`config.mk`:
```
export PLATFORM = ihp-sg13g2
export DESIGN_NAME = quad_decoder
export DESIGN_NICKNAME = d
export VERILOG_FILES = /design/src/rtl/quad_decoder.sv
export SDC_FILE = /design/constraint.sdc
export NUM_CORES = 1
export LEC_CHECK = 0
export BUFFER_PORTS_ARGS = -buffer_cell sg13g2_buf_2
export CAP_MARGIN = 40
export CORE_MARGIN = 25
export CORE_UTILIZATION = 58
export DETAILED_ROUTE_END_ITERATION = 7
export GPL_ROUTABILITY_DRIVEN = 0
export GPL_TIMING_DRIVEN = 0
export PLACE_DENSITY = 0.8
export SLEW_MARGIN = 20
export SYNTH_ARGS = -nofsm -noshare
export SYNTH_HDL_FRONTEND = slang
export SYNTH_SLANG_ARGS = --single-unit
```
`constraint.sdc`:
```
create_clock -name clk -period 1.3 [get_ports clk]
set_input_delay 0.26 -clock clk [delete_from_list [all_inputs] [get_ports clk]]
set_output_delay 0.26 -clock clk [all_outputs]
set_load 0.02 [all_outputs]
```
`src/rtl/quad_decoder.sv`:
```
// Quadrature encoder decoder: per-channel 2-flop synchronizers, debounce
// filters, Gray-step decoding with a signed detent accumulator, and
// registered one-cycle plus/minus/err pulses.
module quad_decoder #(
  parameter int DEBOUNCE = 4,
  parameter int STEPS    = 4
) (
  input  logic clk,
  input  logic rst_n,
  input  logic a,
  input  logic b,
  output logic plus,
  output logic minus,
  output logic dir,
  output logic err
);

  localparam int CW = $clog2(DEBOUNCE + 1);
  localparam logic [CW-1:0] DB_LAST = CW'(DEBOUNCE - 1);
  localparam logic [CW-1:0] CNT_ZERO = CW'(0);
  localparam logic [CW-1:0] CNT_ONE = CW'(1);
  localparam logic signed [3:0] ACC_MAX = 4'(STEPS - 1);
  localparam logic signed [3:0] ACC_MIN = -ACC_MAX;
  localparam logic signed [3:0] ACC_ZERO = 4'sd0;
  localparam logic signed [3:0] ACC_ONE = 4'sd1;
  // Edges after reset release during which filters may still be catching up
  // with the physical encoder position; the decoder only tracks the state.
  localparam logic [8:0] SETTLE_LAST = 9'(DEBOUNCE + 2);

  localparam logic [1:0] STEP_NONE = 2'd0;
  localparam logic [1:0] STEP_FWD  = 2'd1;
  localparam logic [1:0] STEP_BWD  = 2'd2;
  localparam logic [1:0] STEP_ILL  = 2'd3;

  logic a_meta_r, a_sync_r, b_meta_r, b_sync_r;
  logic fa_r, fb_r;
  logic [CW-1:0] cnt_a_r, cnt_b_r;
  logic [CW:0] filt_a_s, filt_b_s;
  logic pa_r, pb_r;
  logic armed_r;
  logic [8:0] settle_cnt_r;
  logic signed [3:0] acc_r, acc_s;
  logic plus_r, minus_r, dir_r, err_r;
  logic plus_s, minus_s, dir_s, err_s;
  logic [1:0] step_s;

  // Debounce update: returns {new_level, new_count}.
  function automatic logic [CW:0] filter_next(input logic sync_v,
                                              input logic level_v,
                                              input logic [CW-1:0] cnt_v);
    logic [CW:0] res;
    if (sync_v == level_v) begin
      res = {level_v, CNT_ZERO};
    end else if (cnt_v == DB_LAST) begin
      res = {sync_v, CNT_ZERO};
    end else begin
      res = {level_v, cnt_v + CNT_ONE};
    end
    return res;
  endfunction

  assign filt_a_s = filter_next(a_sync_r, fa_r, cnt_a_r);
  assign filt_b_s = filter_next(b_sync_r, fb_r, cnt_b_r);

  // Two-flop synchronizers for the asynchronous encoder channels.
  always_ff @(posedge clk or negedge rst_n) begin
    if (!rst_n) begin
      a_meta_r <= 1'b0;
      a_sync_r <= 1'b0;
      b_meta_r <= 1'b0;
      b_sync_r <= 1'b0;
    end else begin
      a_meta_r <= a;
      a_sync_r <= a_meta_r;
      b_meta_r <= b;
      b_sync_r <= b_meta_r;
    end
  end

  // Debounce filters: level follows sync only after DEBOUNCE stable samples.
  always_ff @(posedge clk or negedge rst_n) begin
    if (!rst_n) begin
      fa_r    <= 1'b0;
      cnt_a_r <= CNT_ZERO;
      fb_r    <= 1'b0;
      cnt_b_r <= CNT_ZERO;
    end else begin
      fa_r    <= filt_a_s[CW];
      cnt_a_r <= filt_a_s[CW-1:0];
      fb_r    <= filt_b_s[CW];
      cnt_b_r <= filt_b_s[CW-1:0];
    end
  end

  // Post-reset settling window so a non-00 power-up position is absorbed.
  always_ff @(posedge clk or negedge rst_n) begin
    if (!rst_n) begin
      armed_r      <= 1'b0;
      settle_cnt_r <= 9'd0;
    end else if (!armed_r) begin
      if (settle_cnt_r == SETTLE_LAST) begin
        armed_r <= 1'b1;
      end else begin
        settle_cnt_r <= settle_cnt_r + 9'd1;
      end
    end else begin
      armed_r <= 1'b1;
    end
  end

  // Classify the transition from the previous to the current filtered state.
  always_comb begin
    step_s = STEP_NONE;
    case ({pa_r, pb_r, fa_r, fb_r})
      4'b0001, 4'b0111, 4'b1110, 4'b1000: step_s = STEP_FWD;
      4'b0010, 4'b1011, 4'b1101, 4'b0100: step_s = STEP_BWD;
      4'b0011, 4'b0110, 4'b1001, 4'b1100: step_s = STEP_ILL;
      default:                            step_s = STEP_NONE;
    endcase
  end

  // Accumulator, direction and pulse next-state.
  always_comb begin
    acc_s   = acc_r;
    dir_s   = dir_r;
    plus_s  = 1'b0;
    minus_s = 1'b0;
    err_s   = 1'b0;
    if (!armed_r) begin
      acc_s = ACC_ZERO;
    end else begin
      case (step_s)
        STEP_FWD: begin
          dir_s = 1'b1;
          if (acc_r == ACC_MAX) begin
            acc_s  = ACC_ZERO;
            plus_s = 1'b1;
          end else begin
            acc_s = acc_r + ACC_ONE;
          end
        end
        STEP_BWD: begin
          dir_s = 1'b0;
          if (acc_r == ACC_MIN) begin
            acc_s   = ACC_ZERO;
            minus_s = 1'b1;
          end else begin
            acc_s = acc_r - ACC_ONE;
          end
        end
        STEP_ILL: begin
          acc_s = ACC_ZERO;
          err_s = 1'b1;
        end
        default: begin
          acc_s = acc_r;
        end
      endcase
    end
  end

  // Decoder state: previous position always reloads so errors resynchronize.
  always_ff @(posedge clk or negedge rst_n) begin
    if (!rst_n) begin
      pa_r    <= 1'b0;
      pb_r    <= 1'b0;
      acc_r   <= ACC_ZERO;
      plus_r  <= 1'b0;
      minus_r <= 1'b0;
      dir_r   <= 1'b0;
      err_r   <= 1'b0;
    end else begin
      pa_r    <= fa_r;
      pb_r    <= fb_r;
      acc_r   <= acc_s;
      plus_r  <= plus_s;
      minus_r <= minus_s;
      dir_r   <= dir_s;
      err_r   <= err_s;
    end
  end

  assign plus  = plus_r;
  assign minus = minus_r;
  assign dir   = dir_r;
  assign err   = err_r;

endmodule

```
# ---- Yosys cells after proc, flatten, opt, wreduce, memory -nomap -nowiden
# Memories as Yosys holds them, arrays and structs flattened.
# Cells that the tools add are included.
dict set report totals {
  regBits 32
  latch_bits 0
  mem_bits_rw 0
  rom_bits 32
  input_bits 4
  out_inout_bits 4
  word_cells 62
  memories 1
}
# name words word_bits rd rd_clocked_by_memory_dff write_ports line_no
set memory_table {}
lappend memory_table {{(name not given)} 16 2 1 0 0 114} ;# case ({pa_r, pb_r, fa_r, fb_r})
dict set report op_classes {
  n_addsub 5
  n_mul 0
  div_mod_pow 0
  order_cmp 0
  n_eq_ne 11
  n_shift 0
  muxes 19
  bitwise_logic 4
  reduce_logical 5
}
# operator n
set ops {}
lappend ops {{3-bit 2-to-1 mux} 4}
lappend ops {{4-bit 2-to-1 mux} 3}
lappend ops {{4-bit case mux with 3 select lines} 1}
lappend ops {{1-bit 2-to-1 mux} 10}
lappend ops {{9-bit by 1-bit adder with 9-bit output, second input constant} 1}
lappend ops {{9-bit by 3-bit == test with 1-bit output, second input constant} 1}
lappend ops {{4-bit by 3-bit == test with 1-bit output, second input constant} 2}
lappend ops {{2-bit AND reduction} 4}
lappend ops {{3-bit by 1-bit adder with 3-bit output, second input constant} 2}
lappend ops {{3-bit by 2-bit == test with 1-bit output, second input constant} 2}
lappend ops {{4-bit by 2-bit adder with 4-bit output, second input constant} 1}
lappend ops {{2-bit == test, second input constant} 2}
lappend ops {{4-bit by 1-bit inequality test with 1-bit output, second input constant} 1}
lappend ops {{1-bit NOT} 4}
lappend ops {{4-bit by 2-bit subtractor with 4-bit output, second input constant} 1}
lappend ops {{1-bit == test} 2}
lappend ops {{2-bit by 1-bit == test with 1-bit output, second input constant} 1}
lappend ops {{1-bit case mux with 2 select lines} 1}
lappend ops {{2-bit nonzero test} 1}

# ---- Longest topological paths before layout
dict set report depth {
  word_depth 4
  mapped_depth 8
  depth_no_buf 6
}

# ---- Worst setup path before layout
# No wires, ideal clock.
dict set report synth_timing {
  path_type {register -> register}
  startpoint {reg fb_r}
  endpoint {reg acc_r[3]}
  setup_time_ns 0.139
  t_arrival_ns 0.903
  required_ns 1.161
  path_slack_ns 0.259
  path_stages_with_launch 9
  n_path_buf 2
  path_cell_list {dfrbpq_1 -> buf_8 -> mux2_1 -> nor2_2 -> or2_1 -> buf_8 -> a22oi_1 -> nand2b_1 -> a221oi_1}
}
dict set report synth_between {
  elab_chain_len 4
  word_cells_on_any_way 7
  cone_classes {4 x eq/ne; 2 x mux; 1 x memory}
}
# item line_no
set synth_lines {}
lappend synth_lines {{from (decl)} 36} ;# logic fa_r, fb_r;
lappend synth_lines {{from (signal assigned)} 90} ;# fb_r <= filt_b_s[CW];
lappend synth_lines {{memory 16 x 2 bit (*)} --}
lappend synth_lines {{2-bit == test / 2-bit by 1-bit == test with 1-bit output (equally long branches)} 132} ;# case (step_s)
lappend synth_lines {{4-bit case mux with 3 select lines} 132}
lappend synth_lines {{4-bit 2-to-1 mux} 129} ;# if (!armed_r) begin
lappend synth_lines {{to (signal assigned)} 175} ;# acc_r <= acc_s;
lappend synth_lines {{to (decl)} 42} ;# logic signed [3:0] acc_r, acc_s;
# Every way passes the cells marked *; elsewhere a longest branch is shown, timed or not.
# A chain may end at the register's enable or synchronous reset.

# ---- Final worst setup path
# Same ends and word-level chain as after synthesis.

==> flow_summary_export.csv <==
group,metric,value,unit
hold_path,min_from,"a",
power,power,0.00315,W
detailed_routing,drt_wl_total,3.41,mm
grt,grt_max_degree,9,
hold_path,min_to,"a_meta_r",
floorplanning,n_tap_cell,0,
clock_network,cts_made_buffers,9,
detailed_routing,wl_metal4,102,um
timing,drv_fanout,0,
critical_path,rr_endpoint,"acc_r[3]",
placed_design,placed_area,2760,sq um
floorplanning,die_h,118,um
detailed_routing,vias,1031,
synthesis,yosys.area.top_type_share,0.593,
grt,overflow,0,
power,peakVddDrop,6.08,mV
synthesis,ys_seq_area_frac,0.593,
grt,grt_pass1_wl,5.84,mm
timing,report.final.setup_viol,0,
detailed_routing,routedLengthmetal2,1.84,mm
timing,whs,0.109,ns
run_status,status,"completed",
cells_and_area,nNetsFinal,165,
power,p_leak,107,nW
clock_network,cts_tree,"done",
detailed_routing,top_layer,"Metal4",
clock_network,h-tree-depth,3,
detailed_routing,via_per_inst,6.48,
synthesis,netlist_instances,136,
power,powerDensity,1110,nW/um^2
critical_path,r2r_start,"fb_r",
synthesis,synth_warnings,1,
critical_path,reg2reg_depth,8,
clock_network,clock_latency,0.24,ns
critical_path,r2r_slack,0.13,ns
critical_path,path_max_fanout,8,
synthesis,synth_mux_area_frac,0.0213,
detailed_routing,drc,0,
placed_design,hpwl,2.48,mm
timing,tightest_slew,0.232,ns
critical_path,critPathCaptureType,"register",
timing,fin_tns_setup,0,ns
grt,antenna_found_initial,0,
flow_run,drv_cap,0,
detailed_routing,wl_metal3,1.46,mm
critical_path,crit_path_max_incr_delay,0.19,ns
clock_network,hold_buffers,0,
grt,grtUsageTotal,0.0381,
critical_path,arrival,1.26,ns
hold_path,hold_depth,1,
cells_and_area,synthToLayoutAreaGrowth,7.68,%
floorplanning,dieWidth,118,um
detailed_routing,final_antenna_net_count,0,
floorplanning,die_area,13800,sq um
synthesis,synth_seq_cells,32,
clock_network,clk_pin_slew_worst_paths,0.05,ns
cells_and_area,insertedDiodeCount,0,
synthesis,yosysUniqueCellTypes,27,
critical_path,path_cells,"buf_8 -> or2_2 -> a21oi_2 -> a21oi_2 -> buf_4 -> o21ai_1 -> a221oi_1 -> a221oi_1",
critical_path,critical_path.slowest_cell,"dfrbpq_1",
critical_path,worstSetupPathType,"register to register",
critical_path,crit_required,1.40,ns
synthesis,synth_fp_nets,140,
detailed_routing,wire_per_inst,21.4,um
synthesis,synth_compound_gate_area_share,0.0830,
floorplanning,fp-row-count,17,
synthesis,syn_area,2650,sq um
floorplanning,start_util,0.617,
hold_path,min_path_type,"input port to register",
critical_path,cp-start-kind,"register",
synthesis,syn_area_per_cell,19.5,sq um
timing,min_period,1.17,ns
timing,final_max_slew_viol_count,0,
cells_and_area,nFillCells,200,
detailed_routing,dr.pass1.iters,4,
clock_network,cts_num_sinks,32,
timing,grt_setup_unrepaired,"false",
cells_and_area,finalInstanceArea,2850,sq um
clock_network,cts-root-buf,"buf_2",
cells_and_area,drive_gt1_frac,0.170,
timing,hold_violations,0,
floorplanning,coreArea,4290,sq um
clock_network,clockBufferDepth,2,
synthesis,synthSimpleGateAreaFrac,0.187,
timing,max_freq,0.857,GHz
synthesis,synth_comb_area_leader,"simple AND/OR/NAND/NOR gates",
synthesis,synth_area_leaders,"dfrbpq_1, xnor2_1, nand2_1",
synthesis,synth_top_cell_by_area,"dfrbpq_1",
detailed_routing,drt_iter0_markers,29,
synthesis,yosys.area_share.xor_xnor,0.0768,
floorplanning,ios,8,
timing,worst_clock_skew,0.00808,ns
timing,period_share,0.898,
timing,relSlewSlack,0.908,
placed_design,port_buffers,7,
grt,grt_pass1_vias,1025,
[cell families after synthesis]
| logic type | after synthesis |
|---|---|
| XOR/XNOR | 14 |
| buffers and inverters | 11 |
| AND/OR/NAND/NOR | 56 |
| AO/OA/AOI/OAI | 20 |
| flip-flops | 32 |
| multiplexers | 3 |
[per-stage QoR]
stage	instances	util	setup WS, ns
3_5_place_dp	150	0.644	0.0834
2_1_floorplan	136	-	0.259
4_1_cts	159	0.663	0.0657
3_3_place_gp	143	0.632	0.184
6_report	159	0.664	0.133
5_1_grt	159	0.664	0.0228
[synthesized netlist by cell type, drive strengths merged]
cell type,number
inv,8
or2,3
nand3,5
xnor2,12
nand3b,2
dfrbpq,32
nand2b,2
or4,1
a21o,1
nor2,17
nand2,15
nor3,4
xor2,2
a221oi,4
nor4,3
o21ai,6
mux2,3
a22oi,1
nand4,1
buf,3
a21oi,8
and3,3
[repair_timing]
| action | in CTS | in global routing |
|---|---|---|
| endpoints found under the setup margin | 0 | 1 |
| setup buffers | 0 | 0 |
| resized for setup | 0 | 2 |
[per-layer routing]
layer / vias up / track usage
Metal5: - / 0
Metal3: 21 / 0.0606
Metal1: 537 / -
Metal2: 473 / 0.0929
Metal4: 0 / 0.00303
[placed cells by master (no fill, tap or decap), drive strengths merged]
cell	count
inv	8
xnor2	12
nand2b	2
nor3	4
o21ai	6
nor4	3
nand4	1
mux2	3
a21oi	8
nor2	17
or2	3
and3	3
a22oi	1
or4	1
dfrbpq	32
nand3b	2
a221oi	4
a21o	1
nand3	5
buf	26
nand2	15
xor2	2
[flip-flops by register name, indices dropped and copies added (netlist names), 3 cells and up]
name / cells
acc_r: 4
cnt_a_r: 3
cnt_b_r: 3
settle_cnt_r: 9
[how the worst max path moves through the flow]
stage                     startpoint               to  depth (start not counted)
after floorplan                 fb_r         acc_r[3]                          8
after global placement       armed_r  settle_cnt_r[8]                          6
after detailed placement        fb_r         acc_r[3]                          8
after CTS                       fb_r         acc_r[3]                          8
after global routing            fb_r         acc_r[3]                          8
final                           fb_r         acc_r[3]                          8
[report_power, final]
part           internal [W]  total, W  switching [W]
clock              0.000135  0.000339       0.000203
sequential          0.00163   0.00177       0.000137
combinational      0.000498   0.00104       0.000542
total               0.00227   0.00315       0.000883
[cell type report]
type                            count  area [sq um]  area share
Buffer                              3          61.7      0.0217
Clock buffer                        9          81.6      0.0287
Inverter                            8          43.5      0.0153
Multi-Input combinational cell     93           973       0.341
Sequential cell                    32          1570       0.550
Timing Repair Buffer               14           122      0.0427
[critical path, delay by kind of cell (launching register included)]
kind            cells  cell delay [ns]
compound gates      5             0.50
flops               1             0.19
simple gates        1             0.14
buf+inv             2             0.20
No activity file was read; power rests on OpenSTA's default activity.
